The PDK used here is ASAP7 with modified .lib files: the timing, capacitance and power values were changed, while the .lef, .gds and wire RC files are unchanged. All results below are for the modified .lib, and differ from what the original PDK gives.

**config.mk**
```make
export PLATFORM = asap7
export DESIGN_NAME = count_tracker
export DESIGN_NICKNAME = d
export VERILOG_FILES = /design/src/rtl/count_tracker.sv
export SDC_FILE = /design/constraint.sdc
export NUM_CORES = 1
export LEC_CHECK = 0
export BUFFER_PORTS_ARGS = -buffer_cell BUFx2_ASAP7_75t_R
export CORE_MARGIN = 1.2
export CORE_UTILIZATION = 50
export CORNER = TC
export CTS_CLUSTER_SIZE = 30
export DETAILED_ROUTE_END_ITERATION = 16
export HOLD_SLACK_MARGIN = 2.0
export PLACE_DENSITY = 0.71
export SLEW_MARGIN = 10
export SYNTH_ARGS = -nofsm -noshare
export SYNTH_HDL_FRONTEND = slang
export SYNTH_SLANG_ARGS = --single-unit
export TC_NLDM_LIB_FILES = /design/modified/asap7sc7p5t_AO_RVT_TT_nldm_211120.lib /design/modified/asap7sc7p5t_INVBUF_RVT_TT_nldm_220122.lib /design/modified/asap7sc7p5t_OA_RVT_TT_nldm_211120.lib /design/modified/asap7sc7p5t_SIMPLE_RVT_TT_nldm_211120.lib /design/modified/asap7sc7p5t_SEQ_RVT_TT_nldm_220123.lib
```
**constraint.sdc**
```tcl
# times in ps, capacitances in fF
create_clock -name clk -period 1075 [get_ports clk]
set_clock_uncertainty 15 [all_clocks]
set_input_delay 0 -clock clk [delete_from_list [all_inputs] [get_ports clk]]
set_output_delay 0 -clock clk [all_outputs]
set_load 2 [all_outputs]
```
**src/rtl/count_tracker.sv**
```systemverilog
// rtl/count_tracker.sv - mod-11 digit stream tracker with carry accumulation; optional err_count via COUNT_TRACKER_ERRCNT_EN
module count_tracker #(
    parameter int MODULO = 11,
    parameter int HIGH_W = 8
) (
    input  logic              clk,
    input  logic              rst,
    input  logic              in_valid,
    input  logic [3:0]        in_count,
    input  logic              in_carry,
    input  logic              in_dir,
    input  logic              resync,
    output logic [3:0]        low_count,
    output logic [HIGH_W-1:0] high_count,
    output logic              locked,
    output logic              err,
`ifdef COUNT_TRACKER_ERRCNT_EN
    output logic [7:0]        err_count,
`endif
    output logic              wrap
);

    localparam logic [3:0] LAST = 4'(MODULO - 1);
    localparam logic [HIGH_W-1:0] HIGH_MAX = {HIGH_W{1'b1}};

    typedef enum logic [1:0] {
        SYNC  = 2'd0,
        TRACK = 2'd1,
        ERR   = 2'd2
    } state_t;

    state_t state;

    logic [3:0] next_up;
    logic [3:0] next_down;
    logic       carry_up;
    logic       carry_down;
    logic       ref_ok;
    logic       step_ok;
    logic       acquiring;

    // Expected successor of the current digit in each direction, and whether the incoming sample matches
    always_comb begin
        next_up    = (low_count == LAST) ? 4'd0 : low_count + 4'd1;
        next_down  = (low_count == 4'd0) ? LAST : low_count - 4'd1;
        carry_up   = (low_count == LAST);
        carry_down = (low_count == 4'd0);
        ref_ok     = (in_count <= LAST);
        acquiring  = resync || (state == SYNC);
        if (in_dir)
            step_ok = ref_ok && (in_count == next_up) && (in_carry == carry_up);
        else
            step_ok = ref_ok && (in_count == next_down) && (in_carry == carry_down);
    end

    // Tracking state machine: acquire a reference, follow legal steps, latch errors until resync
    always_ff @(posedge clk) begin
        if (rst) begin
            state      <= SYNC;
            low_count  <= 4'd0;
            high_count <= '0;
            locked     <= 1'b0;
            err        <= 1'b0;
            wrap       <= 1'b0;
        end else begin
            wrap <= 1'b0;
            if (acquiring) begin
                // resync (or the first sample after it) takes this sample as the new reference
                err <= 1'b0;
                if (in_valid) begin
                    if (ref_ok) begin
                        low_count <= in_count;
                        state     <= TRACK;
                        locked    <= 1'b1;
                    end else begin
                        err    <= 1'b1;
                        state  <= ERR;
                        locked <= 1'b0;
                    end
                end else begin
                    state  <= SYNC;
                    locked <= 1'b0;
                end
            end else if (state == TRACK && in_valid) begin
                if (step_ok) begin
                    low_count <= in_count;
                    if (in_carry) begin
                        if (in_dir) begin
                            high_count <= high_count + HIGH_W'(1);
                            wrap       <= (high_count == HIGH_MAX);
                        end else begin
                            high_count <= high_count - HIGH_W'(1);
                            wrap       <= (high_count == '0);
                        end
                    end
                end else begin
                    err    <= 1'b1;
                    state  <= ERR;
                    locked <= 1'b0;
                end
            end
        end
    end

`ifdef COUNT_TRACKER_ERRCNT_EN
    logic bad_sample;

    // An illegal sample is one rejected while acquiring or tracking; samples ignored in ERR do not count
    always_comb begin
        bad_sample = 1'b0;
        if (in_valid) begin
            if (acquiring)
                bad_sample = !ref_ok;
            else if (state == TRACK)
                bad_sample = !step_ok;
        end
    end

    // Saturating error counter, survives resync and clears only on rst
    always_ff @(posedge clk) begin
        if (rst)
            err_count <= 8'd0;
        else if (bad_sample && err_count != 8'hFF)
            err_count <= err_count + 8'd1;
    end
`endif

endmodule

```
**asap7_excerpts/config.mk**
```make
# Excerpt of asap7/config.mk
# The design's config.mk overrides what is set with ?=.
export DONT_USE_CELLS          = *x1p*_ASAP7* *xp*_ASAP7*
export DONT_USE_CELLS          += SDF* ICG*
export IO_PLACER_H             ?= M4
export IO_PLACER_V             ?= M5
export MIN_ROUTING_LAYER       ?= M2
export MIN_CLK_ROUTING_LAYER   ?= M4
export MAX_ROUTING_LAYER       ?= M7
```
**asap7_excerpts/tech.lef**
```lef
# Excerpt of asap7/lef/asap7_tech_1x_201209.lef
LAYER M2
  TYPE ROUTING ;
  DIRECTION HORIZONTAL ;
  WIDTH 0.018 ;
  PITCH 0.045 0.036 ;
END M2
LAYER M3
  TYPE ROUTING ;
  DIRECTION VERTICAL ;
  PITCH 0.036 ;
  WIDTH 0.018 ;
END M3
LAYER M4
  TYPE ROUTING ;
  DIRECTION HORIZONTAL ;
  PITCH 0.048 ;
  WIDTH 0.024 ;
END M4
LAYER M5
  TYPE ROUTING ;
  DIRECTION VERTICAL ;
  PITCH 0.048 ;
  WIDTH 0.024 ;
END M5
LAYER M6
  TYPE ROUTING ;
  DIRECTION HORIZONTAL ;
  PITCH 0.064 ;
  WIDTH 0.032 ;
END M6
LAYER M7
  TYPE ROUTING ;
  DIRECTION VERTICAL ;
  PITCH 0.064 ;
  WIDTH 0.032 ;
  TYPE ROUTING ;
  DIRECTION VERTICAL ;
END M7
# Excerpt of asap7/lef/asap7sc7p5t_28_R_1x_220121a.lef
SITE asap7sc7p5t
  CLASS CORE ;
  SIZE 0.054 BY 0.270 ;
END asap7sc7p5t
```
**asap7_excerpts/setRC.tcl**
```tcl
# Excerpt of asap7/setRC.tcl
# Resistance in kohm and capacitance in fF, per um of wire. Final timing uses extracted values instead.
set_layer_rc -layer M2 -resistance 4.62311E-02 -capacitance 1.84542E-01
set_layer_rc -layer M3 -resistance 3.63251E-02 -capacitance 1.53955E-01
set_layer_rc -layer M4 -resistance 2.03083E-02 -capacitance 1.89434E-01
set_layer_rc -layer M5 -resistance 1.93005E-02 -capacitance 1.71593E-01
set_layer_rc -layer M6 -resistance 1.18619E-02 -capacitance 1.76146E-01
set_layer_rc -layer M7 -resistance 1.25311E-02 -capacitance 1.47030E-01
set_wire_rc -signal -resistance 3.23151E-02 -capacitance 1.73323E-01
set_wire_rc -clock -resistance 5.13971E-02 -capacitance 1.44549E-01
```
**asap7_excerpts/modified/cells.lib**
```liberty
/* Modified .lib (not the original ASAP7 values) */
/* An excerpt, not the whole library; the values are the modified ones that the flow read. It holds,
   for a selection of cell families, the type with the most total area after synthesis of the first
   run. Some cells of the worst setup path after synthesis of the first run are included. Some of
   that path's arcs have their delay table, with only the index points near the path's slews and
   loads. Of an arc's conditions, only those that set its delay on the path are kept. Further tables
   are examples, with their first few index points only. All files have the units and conditions of
   the first. Everything else is left out. */
/* /design/modified/asap7sc7p5t_AO_RVT_TT_nldm_211120.lib (modified) */
library (asap7sc7p5t_AO_RVT_TT_nldm_211120) {
  delay_model : table_lookup;
  capacitive_load_unit (1,ff);
  leakage_power_unit : "1pW";
  time_unit : "1ps";
  voltage_unit : "1V";
  input_threshold_pct_fall : 50;
  input_threshold_pct_rise : 50;
  nom_voltage : 0.7;
  output_threshold_pct_fall : 50;
  output_threshold_pct_rise : 50;
  slew_lower_threshold_pct_fall : 10;
  slew_lower_threshold_pct_rise : 10;
  slew_upper_threshold_pct_fall : 90;
  slew_upper_threshold_pct_rise : 90;
  lu_table_template (delay_template_7x7_x1) {
    variable_1 : input_net_transition;
    variable_2 : total_output_net_capacitance;
  }
  cell (AO31x2_ASAP7_75t_R) {
    area : 0.23328;
    leakage_power () {
      value : 290.508;
    }
    pin (Y) {
      direction : output;
      function : "(A1 * A2 * A3) + (B)";
      max_capacitance : 92.16;
      timing () {
        related_pin : "A3";
        timing_sense : positive_unate;
        timing_type : combinational;
        cell_rise (delay_template_7x7_x1) {
          index_1 ("5, 10, 20");
          index_2 ("1.44, 2.88");
          values ( \
            "20.8402, 24.4375", \
            "21.8084, 25.411", \
            "23.5298, 27.1155" \
          );
        }
      }
    }
    pin (A1) {
      direction : input;
      capacitance : 0.963577;
      rise_capacitance : 0.953068;
      fall_capacitance : 0.963577;
    }
    pin (A2) {
      direction : input;
      capacitance : 0.896918;
      rise_capacitance : 0.896918;
      fall_capacitance : 0.895221;
    }
    pin (A3) {
      direction : input;
      capacitance : 0.887966;
      rise_capacitance : 0.887966;
      fall_capacitance : 0.885495;
    }
    pin (B) {
      direction : input;
      capacitance : 0.793244;
      rise_capacitance : 0.793244;
      fall_capacitance : 0.792175;
    }
  }
}
/* /design/modified/asap7sc7p5t_INVBUF_RVT_TT_nldm_220122.lib (modified) */
library (asap7sc7p5t_INVBUF_RVT_TT_nldm_211120) {
  lu_table_template (delay_template_7x7_x1) {
    variable_1 : input_net_transition;
    variable_2 : total_output_net_capacitance;
  }
  cell (BUFx6f_ASAP7_75t_R) {
    area : 0.1458;
    leakage_power () {
      value : 605.723;
    }
    pin (Y) {
      direction : output;
      function : "A";
      max_capacitance : 184.32;
      timing () {
        related_pin : "A";
        timing_sense : positive_unate;
        timing_type : combinational;
        cell_rise (delay_template_7x7_x1) {
          index_1 ("5, 10, 20");
          index_2 ("2.88, 5.76");
          values ( \
            "14.8358, 17.2815", \
            "16.5841, 19.0248", \
            "19.9228, 22.3535" \
          );
        }
      }
    }
    pin (A) {
      direction : input;
      capacitance : 0.92621;
      rise_capacitance : 0.925301;
      fall_capacitance : 0.92621;
    }
  }
  cell (INVx1_ASAP7_75t_R) {
    area : 0.04374;
    leakage_power () {
      value : 133.524;
    }
    pin (Y) {
      direction : output;
      function : "!A";
      max_capacitance : 46.08;
      timing () {
        related_pin : "A";
        timing_sense : negative_unate;
        timing_type : combinational;
        cell_rise (delay_template_7x7_x1) {
          index_1 ("20, 40, 80, 160");
          index_2 ("0.72, 1.44, 2.88");
          values ( \
            "11.0135, 14.5052, 20.1064", \
            "14.9054, 19.6637, 26.8243", \
            "20.0296, 26.7171, 36.8037", \
            "27.1369, 36.3895, 50.4079" \
          );
        }
      }
    }
    pin (A) {
      direction : input;
      capacitance : 0.452547;
      rise_capacitance : 0.452547;
      fall_capacitance : 0.452342;
    }
  }
}
/* /design/modified/asap7sc7p5t_OA_RVT_TT_nldm_211120.lib (modified) */
library (asap7sc7p5t_OA_RVT_TT_nldm_211120) {
  lu_table_template (delay_template_7x7_x1) {
    variable_1 : input_net_transition;
    variable_2 : total_output_net_capacitance;
  }
  cell (OA211x2_ASAP7_75t_R) {
    area : 0.11664;
    leakage_power () {
      value : 193.304;
    }
    pin (Y) {
      direction : output;
      function : "(A1 * B * C) + (A2 * B * C)";
      max_capacitance : 92.16;
      timing () {
        related_pin : "A1";
        timing_sense : positive_unate;
        timing_type : combinational;
        cell_rise (delay_template_7x7_x1) {
          index_1 ("5, 10, 20");
          index_2 ("1.44, 2.88, 5.76");
          values ( \
            "28.6541, 33.2143, 40.8279", \
            "30.1888, 34.7547, 42.3593", \
            "33.56, 38.1094, 45.6916" \
          );
        }
      }
    }
    pin (A1) {
      direction : input;
      capacitance : 0.331903;
      rise_capacitance : 0.328524;
      fall_capacitance : 0.331903;
    }
    pin (A2) {
      direction : input;
      capacitance : 0.351497;
      rise_capacitance : 0.351323;
      fall_capacitance : 0.351497;
    }
    pin (B) {
      direction : input;
      capacitance : 0.267792;
      rise_capacitance : 0.267792;
      fall_capacitance : 0.263533;
    }
    pin (C) {
      direction : input;
      capacitance : 0.275029;
      rise_capacitance : 0.275029;
      fall_capacitance : 0.269182;
    }
  }
}
/* /design/modified/asap7sc7p5t_SIMPLE_RVT_TT_nldm_211120.lib (modified) */
library (asap7sc7p5t_SIMPLE_RVT_TT_nldm_211120) {
  lu_table_template (delay_template_7x7_x1) {
    variable_1 : input_net_transition;
    variable_2 : total_output_net_capacitance;
  }
  power_lut_template (power_template_7x7_x1) {
    variable_1 : input_transition_time;
    variable_2 : total_output_net_capacitance;
  }
  cell (AND3x2_ASAP7_75t_R) {
    area : 0.10206;
    pin (Y) {
      direction : output;
      function : "(A * B * C)";
      max_capacitance : 92.16;
      timing () {
        related_pin : "C";
        timing_sense : positive_unate;
        timing_type : combinational;
        cell_rise (delay_template_7x7_x1) {
          index_1 ("10, 20");
          index_2 ("1.44, 2.88");
          values ( \
            "53.3402, 60.9975", \
            "56.523, 64.165" \
          );
        }
      }
    }
    pin (A) {
      direction : input;
      capacitance : 0.466462;
      rise_capacitance : 0.465441;
      fall_capacitance : 0.466462;
    }
    pin (B) {
      direction : input;
      capacitance : 0.435136;
      rise_capacitance : 0.435136;
      fall_capacitance : 0.426102;
    }
    pin (C) {
      direction : input;
      capacitance : 0.46145;
      rise_capacitance : 0.46145;
      fall_capacitance : 0.451774;
    }
  }
  cell (AND4x1_ASAP7_75t_R) {
    area : 0.10206;
    leakage_power () {
      value : 126.215;
    }
    pin (Y) {
      direction : output;
      function : "(A * B * C * D)";
      max_capacitance : 46.08;
    }
    pin (A) {
      direction : input;
      capacitance : 0.46975;
      rise_capacitance : 0.468836;
      fall_capacitance : 0.46975;
    }
    pin (B) {
      direction : input;
      capacitance : 0.436492;
      rise_capacitance : 0.436492;
      fall_capacitance : 0.427524;
    }
    pin (C) {
      direction : input;
      capacitance : 0.43395;
      rise_capacitance : 0.43395;
      fall_capacitance : 0.423511;
    }
    pin (D) {
      direction : input;
      capacitance : 0.448545;
      rise_capacitance : 0.448545;
      fall_capacitance : 0.438294;
    }
  }
  cell (FAx1_ASAP7_75t_R) {
    area : 0.20412;
    leakage_power () {
      value : 541.082;
    }
    pin (CON) {
      direction : output;
      function : "(!A * !B) + (!A * !CI) + (!B * !CI)";
      max_capacitance : 46.08;
      timing () {
        related_pin : "CI";
        timing_sense : negative_unate;
        timing_type : combinational;
        when : "(A * !B)";
        cell_fall (delay_template_7x7_x1) {
          index_1 ("20, 40, 80");
          index_2 ("1.44, 2.88");
          values ( \
            "34.7987, 47.5352", \
            "44.5183, 57.2457", \
            "58.1226, 75.0804" \
          );
        }
      }
    }
    pin (SN) {
      direction : output;
      function : "(A * B * !CI) + (A * !B * CI) + (!A * B * CI) + (!A * !B * !CI)";
      max_capacitance : 46.08;
    }
    pin (A) {
      direction : input;
      capacitance : 1.77215;
      rise_capacitance : 1.76859;
      fall_capacitance : 1.77215;
    }
    pin (B) {
      direction : input;
      capacitance : 1.93681;
      rise_capacitance : 1.93598;
      fall_capacitance : 1.93681;
    }
    pin (CI) {
      direction : input;
      capacitance : 1.44963;
      rise_capacitance : 1.44753;
      fall_capacitance : 1.44963;
    }
  }
  cell (NAND2x1_ASAP7_75t_R) {
    area : 0.08748;
    leakage_power () {
      value : 224.439;
    }
    pin (Y) {
      direction : output;
      function : "(!A) + (!B)";
      max_capacitance : 46.08;
      timing () {
        related_pin : "A";
        timing_sense : negative_unate;
        timing_type : combinational;
        cell_rise (delay_template_7x7_x1) {
          index_1 ("5, 10");
          index_2 ("0.72, 1.44");
          values ( \
            "14.6317, 18.8112", \
            "17.0504, 21.3671" \
          );
        }
      }
    }
    pin (A) {
      direction : input;
      capacitance : 0.752539;
      rise_capacitance : 0.752539;
      fall_capacitance : 0.725018;
    }
    pin (B) {
      direction : input;
      capacitance : 0.752652;
      rise_capacitance : 0.751521;
      fall_capacitance : 0.752652;
    }
  }
  cell (NOR2x1_ASAP7_75t_R) {
    area : 0.08748;
    leakage_power () {
      value : 192.027;
    }
    pin (Y) {
      direction : output;
      function : "(!A * !B)";
      max_capacitance : 46.08;
      timing () {
        related_pin : "A";
        timing_sense : negative_unate;
        timing_type : combinational;
        cell_rise (delay_template_7x7_x1) {
          index_1 ("5, 10, 20");
          index_2 ("0.72, 1.44");
          values ( \
            "14.6239, 19.0447", \
            "16.9931, 21.4488", \
            "20.7547, 25.7128" \
          );
        }
      }
    }
    pin (A) {
      direction : input;
      capacitance : 0.851156;
      rise_capacitance : 0.819182;
      fall_capacitance : 0.851156;
    }
    pin (B) {
      direction : input;
      capacitance : 0.864603;
      rise_capacitance : 0.864603;
      fall_capacitance : 0.862503;
    }
  }
  cell (OR2x2_ASAP7_75t_R) {
    area : 0.08748;
    pin (Y) {
      direction : output;
      function : "(A) + (B)";
      max_capacitance : 92.16;
      timing () {
        related_pin : "A";
        timing_sense : positive_unate;
        timing_type : combinational;
        cell_rise (delay_template_7x7_x1) {
          index_1 ("20, 40, 80");
          index_2 ("1.44, 2.88, 5.76");
          values ( \
            "33.4233, 38.1552, 46.6907", \
            "41.7766, 46.5619, 55.1123", \
            "53.2763, 58.2264, 66.8527" \
          );
        }
      }
    }
    pin (A) {
      direction : input;
      capacitance : 0.374971;
      rise_capacitance : 0.366639;
      fall_capacitance : 0.374971;
    }
    pin (B) {
      direction : input;
      capacitance : 0.385365;
      rise_capacitance : 0.385365;
      fall_capacitance : 0.384474;
    }
  }
  cell (OR4x1_ASAP7_75t_R) {
    area : 0.10206;
    leakage_power () {
      value : 227.397;
    }
    pin (Y) {
      direction : output;
      function : "(A) + (B) + (C) + (D)";
      max_capacitance : 46.08;
      internal_power () {
        related_pin : "D";
        rise_power (power_template_7x7_x1) {
          index_1 ("5, 10");
          index_2 ("0.72, 1.44, 2.88");
          values ( \
            "0.110624, 0.115176, 0.11914", \
            "0.107088, 0.111423, 0.115583" \
          );
        }
      }
    }
    pin (A) {
      direction : input;
      capacitance : 0.441169;
      rise_capacitance : 0.441169;
      fall_capacitance : 0.438449;
    }
    pin (B) {
      direction : input;
      capacitance : 0.408373;
      rise_capacitance : 0.400395;
      fall_capacitance : 0.408373;
    }
    pin (C) {
      direction : input;
      capacitance : 0.405355;
      rise_capacitance : 0.397401;
      fall_capacitance : 0.405355;
    }
    pin (D) {
      direction : input;
      capacitance : 0.419752;
      rise_capacitance : 0.410546;
      fall_capacitance : 0.419752;
    }
  }
  cell (XNOR2x2_ASAP7_75t_R) {
    area : 0.16038;
    leakage_power () {
      value : 331.152;
    }
    pin (Y) {
      direction : output;
      function : "(A * B) + (!A * !B)";
      max_capacitance : 92.16;
      timing () {
        related_pin : "A";
        timing_sense : positive_unate;
        timing_type : combinational;
        when : "B";
        cell_rise (delay_template_7x7_x1) {
          index_1 ("5, 10, 20");
          index_2 ("1.44, 2.88");
          values ( \
            "37.0912, 43.3509", \
            "39.0469, 45.3057", \
            "42.8547, 49.0928" \
          );
        }
      }
      internal_power () {
        related_pin : "B";
        when : "!A";
        rise_power (power_template_7x7_x1) {
          index_1 ("5, 10, 20");
          index_2 ("1.44, 2.88, 5.76");
          values ( \
            "0.592526, 0.60201, 0.61133", \
            "0.587736, 0.596826, 0.605805", \
            "0.580681, 0.589772, 0.599261" \
          );
        }
      }
    }
    pin (A) {
      direction : input;
      capacitance : 0.87539;
      rise_capacitance : 0.871554;
      fall_capacitance : 0.87539;
    }
    pin (B) {
      direction : input;
      capacitance : 0.846313;
      rise_capacitance : 0.846313;
      fall_capacitance : 0.752193;
    }
  }
}
/* /design/modified/asap7sc7p5t_SEQ_RVT_TT_nldm_220123.lib (modified) */
library (asap7sc7p5t_SEQ_RVT_TT_nldm_220123) {
  lu_table_template (delay_template_7x7) {
    variable_1 : input_net_transition;
    variable_2 : total_output_net_capacitance;
  }
  power_lut_template (passive_power_template_7x1) {
    variable_1 : input_transition_time;
  }
  cell (DFFHQNx1_ASAP7_75t_R) {
    area : 0.2916;
    leakage_power () {
      value : 365.282;
    }
    pin (QN) {
      direction : output;
      function : "IQN";
      max_capacitance : 46.08;
      timing () {
        related_pin : "CLK";
        timing_sense : non_unate;
        timing_type : rising_edge;
        cell_rise (delay_template_7x7) {
          index_1 ("5, 10");
          index_2 ("2.88, 5.76, 11.52");
          values ( \
            "98.4966, 120.454, 159.451", \
            "101.356, 123.31, 162.308" \
          );
        }
      }
    }
    pin (CLK) {
      direction : input;
      capacitance : 0.34181;
      rise_capacitance : 0.341616;
      fall_capacitance : 0.34181;
      internal_power () {
        when : "(!D * !QN)";
        fall_power (passive_power_template_7x1) {
          index_1 ("5, 10, 20");
          values ( \
            "0.407424, 0.404988, 0.400799" \
          );
        }
      }
    }
    pin (D) {
      direction : input;
      capacitance : 0.402352;
      rise_capacitance : 0.402352;
      fall_capacitance : 0.400108;
    }
    ff (IQN,IQNN) {
      clocked_on : "CLK";
      next_state : "!D";
    }
  }
}
```
The following results are with the modified .lib, not the original.
Word level (Yosys, flattened, before mapping). Cells that the tools add are included.

Bits in registers: 17. Logic and storage cells: 65.

Add/subtract/negate cells: 4. Magnitude comparators: 1. Equality and inequality tests: 10. Mux-type cells: 25. Bitwise operators: 4. Reductions and logical operators: 15.

Operators by type and width (count): $mux 4 (7); $mux 1 (12); $mux 2 (5); $add 8x1->8 const B (1); $eq 4x4->1 (2); $eq 8x8->1 const B (1); $logic_not 8->1 (1); $mux 8 (1); $reduce_and 4->1 (2); $sub 8x1->8 const B (1); $logic_and 1x1->1 (5); $reduce_or 5->1 (1); $add 4x1->4 const B (1); $eq 4x4->1 const B (1); $le 4x4->1 const B (1); $logic_not 4->1 (1); $ne 2x2->1 const B (2); $not 1->1 (4); $reduce_bool 2->1 (2); $sub 4x1->4 const B (1); $eq 1x1->1 (2); $eq 2x1->1 const B (1); $logic_not 2->1 (1); $ne 2x1->1 const B (1); other kinds (2) (2).

Logic depth before layout (Yosys ltp). Gate-level depths: netlist of the first run.

Word-level depth: 9. Gate-level depth with buffers: 10. Mapped depth without buffers: 8.

Worst setup path after synthesis of the first run. OpenSTA, ideal clock, no wires.

Path kind: reg2reg. Start: register high_count[0]. End: register high_count[5]. Data arrival time: 464.3 ps. Data required time: 1024.8 ps. Setup slack: 560.5 ps. Cell stages (with the launch flop): 9. Buffers on the path: 0. Clock period less this slack: 514.5 ps. Cell sequence: DFFHQNx1 FAx1 INVx1 FAx1 INVx1 AND4x1 OR2x2 AO31x2 AND3x2.

Longest elaborated chain between the ends: 2. Elaborated cells between the ends (all ways): 3.

RTL lines: from (decl) (RTL line 14) `output logic [HIGH_W-1:0] high_count,`; from (signal assigned) (RTL line 89) `high_count <= high_count + HIGH_W'(1);`; from (signal assigned) (RTL line 92) `high_count <= high_count - HIGH_W'(1);`; $sub 8x1->8 / $add 8x1->8 (equally long branches) (RTL line 92, 89); $mux 8 * (RTL line 88) `if (in_dir) begin`.

Mark *: on every way between the ends. The rest lies on a longest branch, timed or not. A chain may end at the register's enable or synchronous reset.

Worst setup path in the final report of the first run.
Start: register low_count[0]. End: register high_count[3].

Longest elaborated chain between the ends: 7. Elaborated cells between the ends (all ways): 16.

RTL lines: from (decl) (RTL line 13) `output logic [3:0] low_count,`; from (signal assigned) (RTL line 72) `low_count <= in_count;`; from (signal assigned) (RTL line 86) `low_count <= in_count;`; $sub 4x1->4 (tied with other cells) (RTL line 45) `next_down = (low_count == 4'd0) ? LAST : low_count - 4'd1;`; $mux 4, on equally long branches (RTL line 45, 44); $eq 4x4->1, on equally long branches (RTL line 53, 51); $logic_and 1x1->1, on equally long branches (2 in a row) (RTL line 53, 51); $mux 1 * (RTL line 50) `if (in_dir)`; $reduce_and 4->1 (no source line) *.

Marked as above.

Use of the excerpt's cells after synthesis of the first run.
Instances and area: DFFHQNx1 (count 15, total area 4.374 µm²); XNOR2x2 (count 9, total area 1.443 µm²); OR4x1 (count 13, total area 1.327 µm²); AO31x2 (count 5, total area 1.166 µm²); INVx1 (count 26, total area 1.137 µm²); BUFx6f (count 7, total area 1.021 µm²); OA211x2 (count 8, total area 0.933 µm²); AND4x1 (count 8, total area 0.816 µm²); AND3x2 (count 6, total area 0.612 µm²); NOR2x1 (count 7, total area 0.612 µm²); NAND2x1 (count 5, total area 0.437 µm²); FAx1 (count 2, total area 0.408 µm²); OR2x2 (count 3, total area 0.262 µm²); types not in the excerpt (22) (count 79, total area 8.325 µm²); total (count 193, total area 22.876 µm²).

Cell delays on the worst setup path before layout of the first run. OpenSTA, ideal clock, no wires.

Path kind: reg2reg. Launch clock arrival: 0.0 ps.

Arc by arc: DFFHQNx1 (arc CLK -> QN, edge in and out rise -> rise, slew at the input 0.0 ps, fanout 5, output load 3.53 fF, arc delay 100.6 ps); FAx1 (arc B -> CON, edge in and out rise -> fall, slew at the input 70.1 ps, fanout 4, output load 2.37 fF, arc delay 67.6 ps); INVx1 (arc A -> Y, edge in and out fall -> rise, slew at the input 79.2 ps, fanout 3, output load 2.28 fF, arc delay 32.4 ps); FAx1 (arc CI -> CON, edge in and out rise -> fall, slew at the input 37.6 ps, fanout 3, output load 2.07 fF, arc delay 49.0 ps); INVx1 (arc A -> Y, edge in and out fall -> rise, slew at the input 74.9 ps, fanout 2, output load 1.25 fF, arc delay 24.1 ps); AND4x1 (arc C -> Y, edge in and out rise -> rise, slew at the input 28.0 ps, fanout 4, output load 2.59 fF, arc delay 77.9 ps); OR2x2 (arc A -> Y, edge in and out rise -> rise, slew at the input 56.7 ps, fanout 1, output load 0.89 fF, arc delay 44.7 ps); AO31x2 (arc A3 -> Y, edge in and out rise -> rise, slew at the input 14.5 ps, fanout 1, output load 0.46 fF, arc delay 20.1 ps); AND3x2 (arc C -> Y, edge in and out rise -> rise, slew at the input 10.1 ps, fanout 1, output load 0.40 fF, arc delay 47.8 ps).

Data arrival time: 464.3 ps. Data required time: 1024.8 ps. Setup slack: 560.5 ps.

The following results are with the modified .lib, not the original.
==> results.json, run 1 <==
{
  "status": "finished, final reports clean",
  "clk_path_buf_depth": 2,
  "synth_area_um2": 22.9,
  "vias": 1854,
  "ys_types": 35,
  "min_path_type": "in -> reg",
  "crit_path_start_kind": "flop",
  "seq_area_um2": 4.37,
  "slew_headroom_pct": 58.6,
  "root_buffer": "BUFx2",
  "die_area_um2": 84.0,
  "io_buffers": 24,
  "cts_tree": "built",
  "fmax_ghz": 1.79,
  "gr-usage-m3_pct": 13.2,
  "drv_slew": 0,
  "yosysWarnings": 1,
  "fin_cells": 269,
  "hold_violations": 0,
  "cp-end-kind": "flop",
  "rsz0062_at_grt": "no",
  "synth-async-reset-ratio_pct": 0,
  "cp.required_ps": 1082,
  "cts_hold_buf": 20,
  "finalPower_mw": 0.0447,
  "synth-seq-cells": 15,
  "initial_core_util_pct": 52.7,
  "setup_viol": 0,
  "clkLatencyLatePin_ps": 42,
  "cts.repair.resized": 0,
  "arrival_ps": 566,
  "synth_seq_area_share_pct": 19.1,
  "row_count": 24,
  "cellPowerDensity_nw_per_um2": 1730,
  "design_area_um2": 25.9,
  "fp.dieH_um": 9.16,
  "syn_to_final_growth_pct": 13.3,
  "numCtsBuffers": 3,
  "busiest_layer": "M2",
  "drtIter0Drc": 48,
  "ant_nets": 0,
  "timing.final.crit_share_pct": 52.0,
  "min_period_ps": 559,
  "use_m4_pct": 2.33,
  "cts_sinks": 15,
  "dpl.cell_count": 245,
  "syn_avg_cell_area_um2": 0.119,
  "core_area_um2": 43.4,
  "drc": 0,
  "num-nets-final": 234,
  "place_congestion": 0.499,
  "ioPinCount": 25,
  "use_m2_pct": 15.0,
  "grt-ovfl-total": 0,
  "synth_nets": 205,
  "worstSetupPathType": "reg -> reg",
  "dp_hpwl_um": 363,
  "synthCells": 193,
  "fp.dieW_um": 9.16,
  "worstMarginPinSlew_ps": 133,
  "drt_wl_total_um": 463,
  "grt_pass1_wl_um": 746,
  "placed_area_um2": 24.0,
  "cts.reportedPaths.clkPinSlew_ps": 26,
  "leakage_nw": 35.9,
  "drt_first_pass_iters": 4,
  "ir_drop_uv": 455,
  "grt_max_degree": 15,
  "cap_violations": 0,
  "drive_above_1_share_pct": 43.9,
  "synth_ff_type": "DFFHQNx1",
  "cp_max_fo": 10,
  "n_antenna_cell": 0,
  "wl_per_cell_um": 1.72,
  "multi_input_area_um2": 15.3,
  "grt_pass1_vias": 1687,
  "final_util_pct": 59.7,
  "vias_per_cell": 6.89,
  "fin_setup_tns_ps": 0,
  "track_usage_pct": 6.60,
  "h-tree-depth": 1,
  "post-cts-setup-buffer-count": 0,
  "fillCellCount": 265
}
power by group:
group          switching (mW)  leakage [nW]  internal (mW)
registers             0.00181          5.29         0.0125
clock network         0.00483         0.757        0.00540
logic                 0.00887          29.8         0.0113
total                  0.0155          35.9         0.0292
layout by cell type, fill, tap and decap left out, drive strengths merged:
cell    synthesis  routed
AO221           5       5
DFFHQN         15      15
OR2             3       3
XOR2            2       2
NAND3           1       1
AND4            8       8
NOR2            7       7
BUF            20      48
INV            27      27
AOI22           1       1
AND5            2       2
OA31            1       1
FA              2       2
OR3            14      14
NOR3            3       3
AND2            6       6
OR4            13      13
OR5             1       1
OA21            7       7
NAND2           5       5
AO22            1       1
OA211           8       8
XNOR2          10      10
AND3           11      11
AO31            5       5
AO21            8       8
AOI21           4       4
OAI21           3       3
layout make-up:
class / count / share of cell area (%)
well taps: 48 / 5.40
multi-input cells: 131 / 59.1
repair buffers: 44 / 12.4
flip-flops and latches: 15 / 16.9
inverters: 27 / 4.61
clock buffers: 4 / 1.63
path summary, 6_finish.rpt:
kind / start / end / slack, ps / cells after the start
worst max-delay path: low_count[0] / high_count[3] / 516 / 7
worst min-delay path: in_valid / err / 6 / 5
worst max register to register: low_count[0] / high_count[3] / 516 / 7
worst min register to register: high_count[1] / high_count[1] / 113 / 2
Yosys cell counts (3+ instances only):
library cell	instances	share of area (%)
AND3x2	6	2.7
AO31x2	5	5.1
NOR2x1	7	2.7
DFFHQNx1	15	19
AOI21x1	4	2.0
OA21x2	7	3.1
AND4x1	8	3.6
AO21x1	8	3.1
BUFx2	12	3.8
OAI21x1	3	1.5
OR2x2	3	1.1
OA211x2	8	4.1
XNOR2x2	9	6.3
BUFx6f	7	4.5
AO221x1	5	3.2
AND2x2	5	1.9
OR3x1	14	5.4
AND3x1	4	1.5
NOR3x1	3	2.1
OR4x1	13	5.8
NAND2x1	5	1.9
INVx1	26	5.0
worst max-delay path, cell delays in order, from the launching register on:
cell and delay [ps]:
DFFHQNx1 141, AND3x2 102, AND4x1 62, OR4x1 27, AND4x1 67, AO31x2 47
AO31x2 25, AND3x2 49
cell families (layout without fill, tap and decap cells):
group / Yosys count / count (layout) / share of synthesized area, %
flip-flops: 15 / 15 / 19.1
AO/OA/AOI/OAI: 43 / 43 / 24.3
AND/OR/NAND/NOR: 74 / 74 / 32.4
XOR/XNOR: 12 / 12 / 8.48
buffers and inverters: 47 / 75 / 13.9
adder cells (fa/ha/maj): 2 / 2 / 1.78
sequential cells by signal, summed over array words and instances, names as in the netlist:
signal / flops
locked: 1
low_count: 4
wrap: 1
high_count: 8
err: 1
per-layer routing:
layer / wire (um) / vias to the layer above
M2: 184 / 993
M5: 11 / 0
M4: 44 / 17
M7: 0 / -
M3: 223 / 113
M1: - / 731
M6: 0 / 0
per-stage QoR:
step           worst slack (ps)  hold WS, ps
6_report                    516         6.29
5_1_grt                     503         5.86
4_1_cts                     518         5.98
3_5_place_dp                516         17.4
2_1_floorplan               560        -5.02
3_3_place_gp                519         17.6
No activity file was read; power rests on OpenSTA's default activity.
==> run 2: changes to the inputs <==
- PLACE_DENSITY: 0.71 -> 0.74
- clock period: 1075 -> 510 ps (I/O delays scaled with it)
The following results are with the modified .lib, not the original.
==> results.json, run 2 (same netlist as run 1, synthesis figures left out) <==
{
  "max_stage_delay_ps": 98,
  "cp.required_ps": 536,
  "root_buffer": "BUFx2",
  "drc": 0,
  "place_congestion": 0.511,
  "cp-end-kind": "flop",
  "largest-register": "high_count",
  "cp_slowest_cell": "DFFHQNx1",
  "vias": 1869,
  "cts_sinks": 15,
  "drv_slew": 0,
  "busiest_layer": "M3",
  "hold_violations": 0,
  "n_antenna_cell": 0,
  "cts.reportedPaths.clkPinSlew_ps": 27,
  "use_m4_pct": 1.95,
  "initial_core_util_pct": 52.7,
  "drive_above_1_share_pct": 45.6,
  "grt_max_degree": 15,
  "ant_nets": 0,
  "min_path_type": "in -> reg",
  "drt_first_pass_iters": 3,
  "use_m2_pct": 13.5,
  "worstPathCellList": "BUFx3 > AND3x4 > NOR3x1 > OR3x1 > OR4x1 > OA31x2 > OR4x1 > AND3x2",
  "setup_viol": 0,
  "worstMarginPinSlew_ps": 140,
  "wl_per_cell_um": 1.74,
  "num-nets-final": 241,
  "cts_tree": "built",
  "slew_headroom_pct": 56.3,
  "fp.dieH_um": 9.16,
  "io_buffers": 24,
  "crit_path_start_kind": "flop",
  "ioPinCount": 25,
  "fmax_ghz": 2.05,
  "track_usage_pct": 6.99,
  "timing.final.crit_share_pct": 95.5,
  "ir_drop_uv": 1010,
  "largest_register_ffs": 8,
  "mostFrequentLayoutCells": "48 x BUFx2, 26 x INVx1, 15 x DFFHQNx1",
  "drtIter0Drc": 41,
  "gr-usage-m3_pct": 16.1,
  "rsz0062_at_grt": "no",
  "reg.largest.list": "high_count x8, low_count x4",
  "cellPowerDensity_nw_per_um2": 3640,
  "cap_violations": 0,
  "die_area_um2": 84.0,
  "worstSetupPathType": "reg -> reg",
  "worstPathBufferInverterCount": 1,
  "h-tree-depth": 1,
  "grt_pass1_vias": 1825,
  "path_delay_family": "simple AND/OR/NAND/NOR gates",
  "fp.dieW_um": 9.16,
  "core_area_um2": 43.4,
  "row_count": 24,
  "fin_setup_tns_ps": 0,
  "clk_path_buf_depth": 2,
  "mostFrequentLayoutCell": "BUFx2",
  "cp_max_fo": 12,
  "cp_common_cell": "OR4x1",
  "drt_wl_total_um": 481,
  "dp_hpwl_um": 370,
  "clkLatencyLatePin_ps": 43,
  "vias_per_cell": 6.77,
  "leakage_nw": 37.5,
  "final_util_pct": 61.1,
  "status": "finished, final reports clean",
  "arrival_ps": 513,
  "finalPower_mw": 0.0965,
  "min_period_ps": 487,
  "syn_to_final_growth_pct": 15.9,
  "grt-ovfl-total": 0,
  "numCtsBuffers": 3,
  "grt_pass1_wl_um": 793
}
==> run 2: worst paths after layout <==
kind              depth (start not counted)    startpoint  slack [ps]            end
setup reg to reg                          8  low_count[1]          23  high_count[6]
setup / recovery                          8  low_count[1]          23  high_count[6]
hold / removal                            5      in_valid           7            err
hold reg to reg                           2  low_count[3]         112   low_count[3]
==> run 2: power by group <==
part | total (mW) | internal [mW] | switching (mW)
Clock | 0.0220 | 0.0114 | 0.0107
Combinational | 0.0470 | 0.0250 | 0.0219
Sequential | 0.0275 | 0.0263 | 0.00119
==> run 2: worst register-to-register path: cells and delay by family (launching register included) <==
| family | cells | stage delay, ps |
|---|---|---|
| simple gates | 6 | 287 |
| flops | 1 | 98 |
| compound gates | 1 | 51 |
| buf+inv | 1 | 35 |
==> run 2: cell type report <==
cell class                 instances  area (um^2)
inverter                          27         1.20
sequential                        15         4.37
clock buffer                       4        0.423
fill                             233         16.9
multi-input combinational        131         15.3
timing repair buffer              51         3.81
tap                               48         1.40
==> run 2: layer usage <==
| layer | wire length, um | share of wire [%] |
|---|---|---|
| M2 | 167 | 35 |
| M7 | 0 | 0 |
| M6 | 0 | 0 |
| M3 | 258 | 54 |
| M5 | 12 | 2.5 |
| M4 | 42 | 8.7 |
==> run 2: what timing repair did <==
action	CTS	global route
endpoints found under the hold margin	6	0
gates resized for setup	0	0
hold buffers	21	0
setup buffers	0	0
==> run 2: per-stage QoR <==
step                worst slack, ps  area (um^2)  hold WS, ps  std cells
detailed placement             23.4         24.6         18.4        251
CTS                            26.1         26.5         4.60        276
finish                         23.1         26.5         6.74        276
global route                   3.61         26.5         6.15        276
floorplan                      7.68         22.9        -5.02        193
global placement               32.6         24.6         17.2        251
==> run 3: changes to the inputs <==
- CORE_MARGIN: 1.2 -> 1
- clock period: 510 -> 411 ps (I/O delays scaled with it)
The following results are with the modified .lib, not the original.
==> results.json, run 3 (same netlist as run 1, synthesis figures left out) <==
{
  "grt_max_degree": 15,
  "finalPower_mw": 0.121,
  "root_buffer": "BUFx2",
  "setup_viol": 15,
  "largest_register_ffs": 8,
  "worstMarginPinSlew_ps": 76.2,
  "h-tree-depth": 1,
  "cts_tree": "built",
  "place_congestion": 0.539,
  "crit_cells": 9,
  "die_area_um2": 76.8,
  "r2r-end": "high_count[6]",
  "min_path_type": "in -> reg",
  "dp_hpwl_um": 398,
  "ant_nets": 0,
  "crit_path_start_kind": "flop",
  "drc": 0,
  "cp-end-kind": "flop",
  "slew_headroom_pct": 76.2,
  "violations": "setup timing",
  "wl_per_cell_um": 1.72,
  "timing.final.crit_share_pct": 117,
  "cp_common_cell": "OR4x1",
  "clk_path_buf_depth": 2,
  "initial_core_util_pct": 52.7,
  "min_to": "low_count[2]",
  "grt_pass1_vias": 1942,
  "ioPinCount": 25,
  "setup_ws_ps": -69.5,
  "grt-ovfl-total": 0,
  "io_buffers": 24,
  "r2r_setup_slack_ps": -69,
  "numCtsBuffers": 3,
  "track_usage_pct": 8.36,
  "fp.dieH_um": 8.76,
  "cellPowerDensity_nw_per_um2": 4160,
  "rsz0062_at_grt": "yes",
  "leakage_nw": 44.4,
  "syn_to_final_growth_pct": 26.8,
  "worstPathBufferInverterCount": 2,
  "cp_slowest_cell": "DFFHQNx1",
  "min_period_ps": 480,
  "vias": 2009,
  "num-nets-final": 263,
  "hold_violations": 0,
  "largest-register": "high_count",
  "status": "finished with violations",
  "drive_above_1_share_pct": 51.6,
  "r2r-start": "low_count[1]",
  "grt_pass1_wl_um": 839,
  "arrival_ps": 502,
  "cp.required_ps": 433,
  "cap_violations": 0,
  "holdCritStartpoint": "in_count[2]",
  "whs_path_depth": 4,
  "vias_per_cell": 6.74,
  "fp.dieW_um": 8.76,
  "reg2regPathDepth": 9,
  "cp_max_fo": 8,
  "cts.reportedPaths.clkPinSlew_ps": 23,
  "drtIter0Drc": 48,
  "reg.largest.list": "high_count x8, low_count x4",
  "path_delay_family": "simple AND/OR/NAND/NOR gates",
  "cts_sinks": 15,
  "ir_drop_uv": 933,
  "worstSetupPathType": "reg -> reg",
  "row_count": 24,
  "mostFrequentLayoutCell": "BUFx2",
  "fmax_ghz": 2.08,
  "clkLatencyLatePin_ps": 41,
  "drv_slew": 0,
  "core_area_um2": 43.4,
  "worstPathCellList": "BUFx3 > BUFx6f > AND3x4 > OA21x2 > OR3x1 > OR4x1 > OA31x2 > OR4x1 > AND3x2",
  "final_util_pct": 66.8,
  "mostFrequentLayoutCells": "41 x BUFx2, 33 x BUFx3, 26 x INVx1",
  "drt_first_pass_iters": 5,
  "n_antenna_cell": 0,
  "drt_wl_total_um": 512,
  "max_stage_delay_ps": 95
}
-- run 3: changes by cell type in the layout (fill, tap and decap cells not counted) --
cell | previous run | this run
BUFx6f | 0 | 2
NOR3x2 | 0 | 1
BUFx3 | 6 | 33
AND3x2 | 6 | 5
NAND2x2 | 0 | 1
NOR3x1 | 3 | 2
NAND3x2 | 0 | 1
BUFx2 | 48 | 41
BUFx10 | 1 | 0
NAND3x1 | 1 | 0
AND3x4 | 1 | 2
NAND2x1 | 5 | 4
BUFx4f | 0 | 1
-- run 3: worst max-delay path by stage --
stage | from | end | slack [ps]
after global routing | low_count[1] | high_count[6] | -77
after global placement | low_count[1] | high_count[5] | -59
after detailed placement | low_count[1] | high_count[5] | -58
after floorplan | high_count[0] | high_count[5] | -89
after CTS | low_count[1] | high_count[6] | -63
final | low_count[1] | high_count[6] | -69
-- run 3: cell type report --
cell class,count,area [um^2]
Sequential cell,15,4.37
Inverter,27,1.20
Fill cell,236,14.4
Timing Repair Buffer,73,5.99
Clock buffer,4,0.292
Tap cell,48,1.40
Multi-Input combinational cell,131,15.7
-- run 3: stage by stage --
step / hold WS [ps] / cells / setup slack [ps] / setup TNS, ps / instance area, um^2
5_1_grt: 3.58 / 298 / -77.1 / -1027 / 29.0
6_report: 5.40 / 298 / -69.5 / -888 / 29.0
3_5_place_dp: 17.8 / 277 / -57.8 / -771 / 26.9
2_1_floorplan: -5.02 / 193 / -89.2 / -593 / 23.1
3_3_place_gp: 16.9 / 277 / -58.6 / -761 / 26.9
4_1_cts: 3.08 / 294 / -62.8 / -782 / 28.4
-- run 3: layer usage --
metal	GRT usage (%)	wire, um	vias to the layer above
M1	-	-	787
M2	15.6	177	1061
M3	20.1	278	141
M4	1.88	41	20
M5	2.30	14	0
M6	0	0	0
M7	0	0	-
-- run 3: repair_timing --
action                                  4_1_cts  5_1_grt
hold buffers                                 13        0
endpoints found under the setup margin       15       15
endpoints found under the hold margin         6        0
resized for setup                             2        5
pin swaps                                    10       15
gates cloned                                  0        0
setup buffers                                 1        4
-- run 3: power breakdown --
group          total (mW)  internal [mW]  switching [mW]  leakage (nW)
combinational      0.0675         0.0371          0.0303          38.7
sequential         0.0338         0.0326         0.00118          5.29
clock              0.0193        0.00790          0.0114         0.404
total               0.121         0.0777          0.0429          44.4
-- run 3: worst min-delay path, cell delays in order --
cell	delay, ps
BUFx2	15
BUFx2	25
AO221x1	28
OA21x2	19
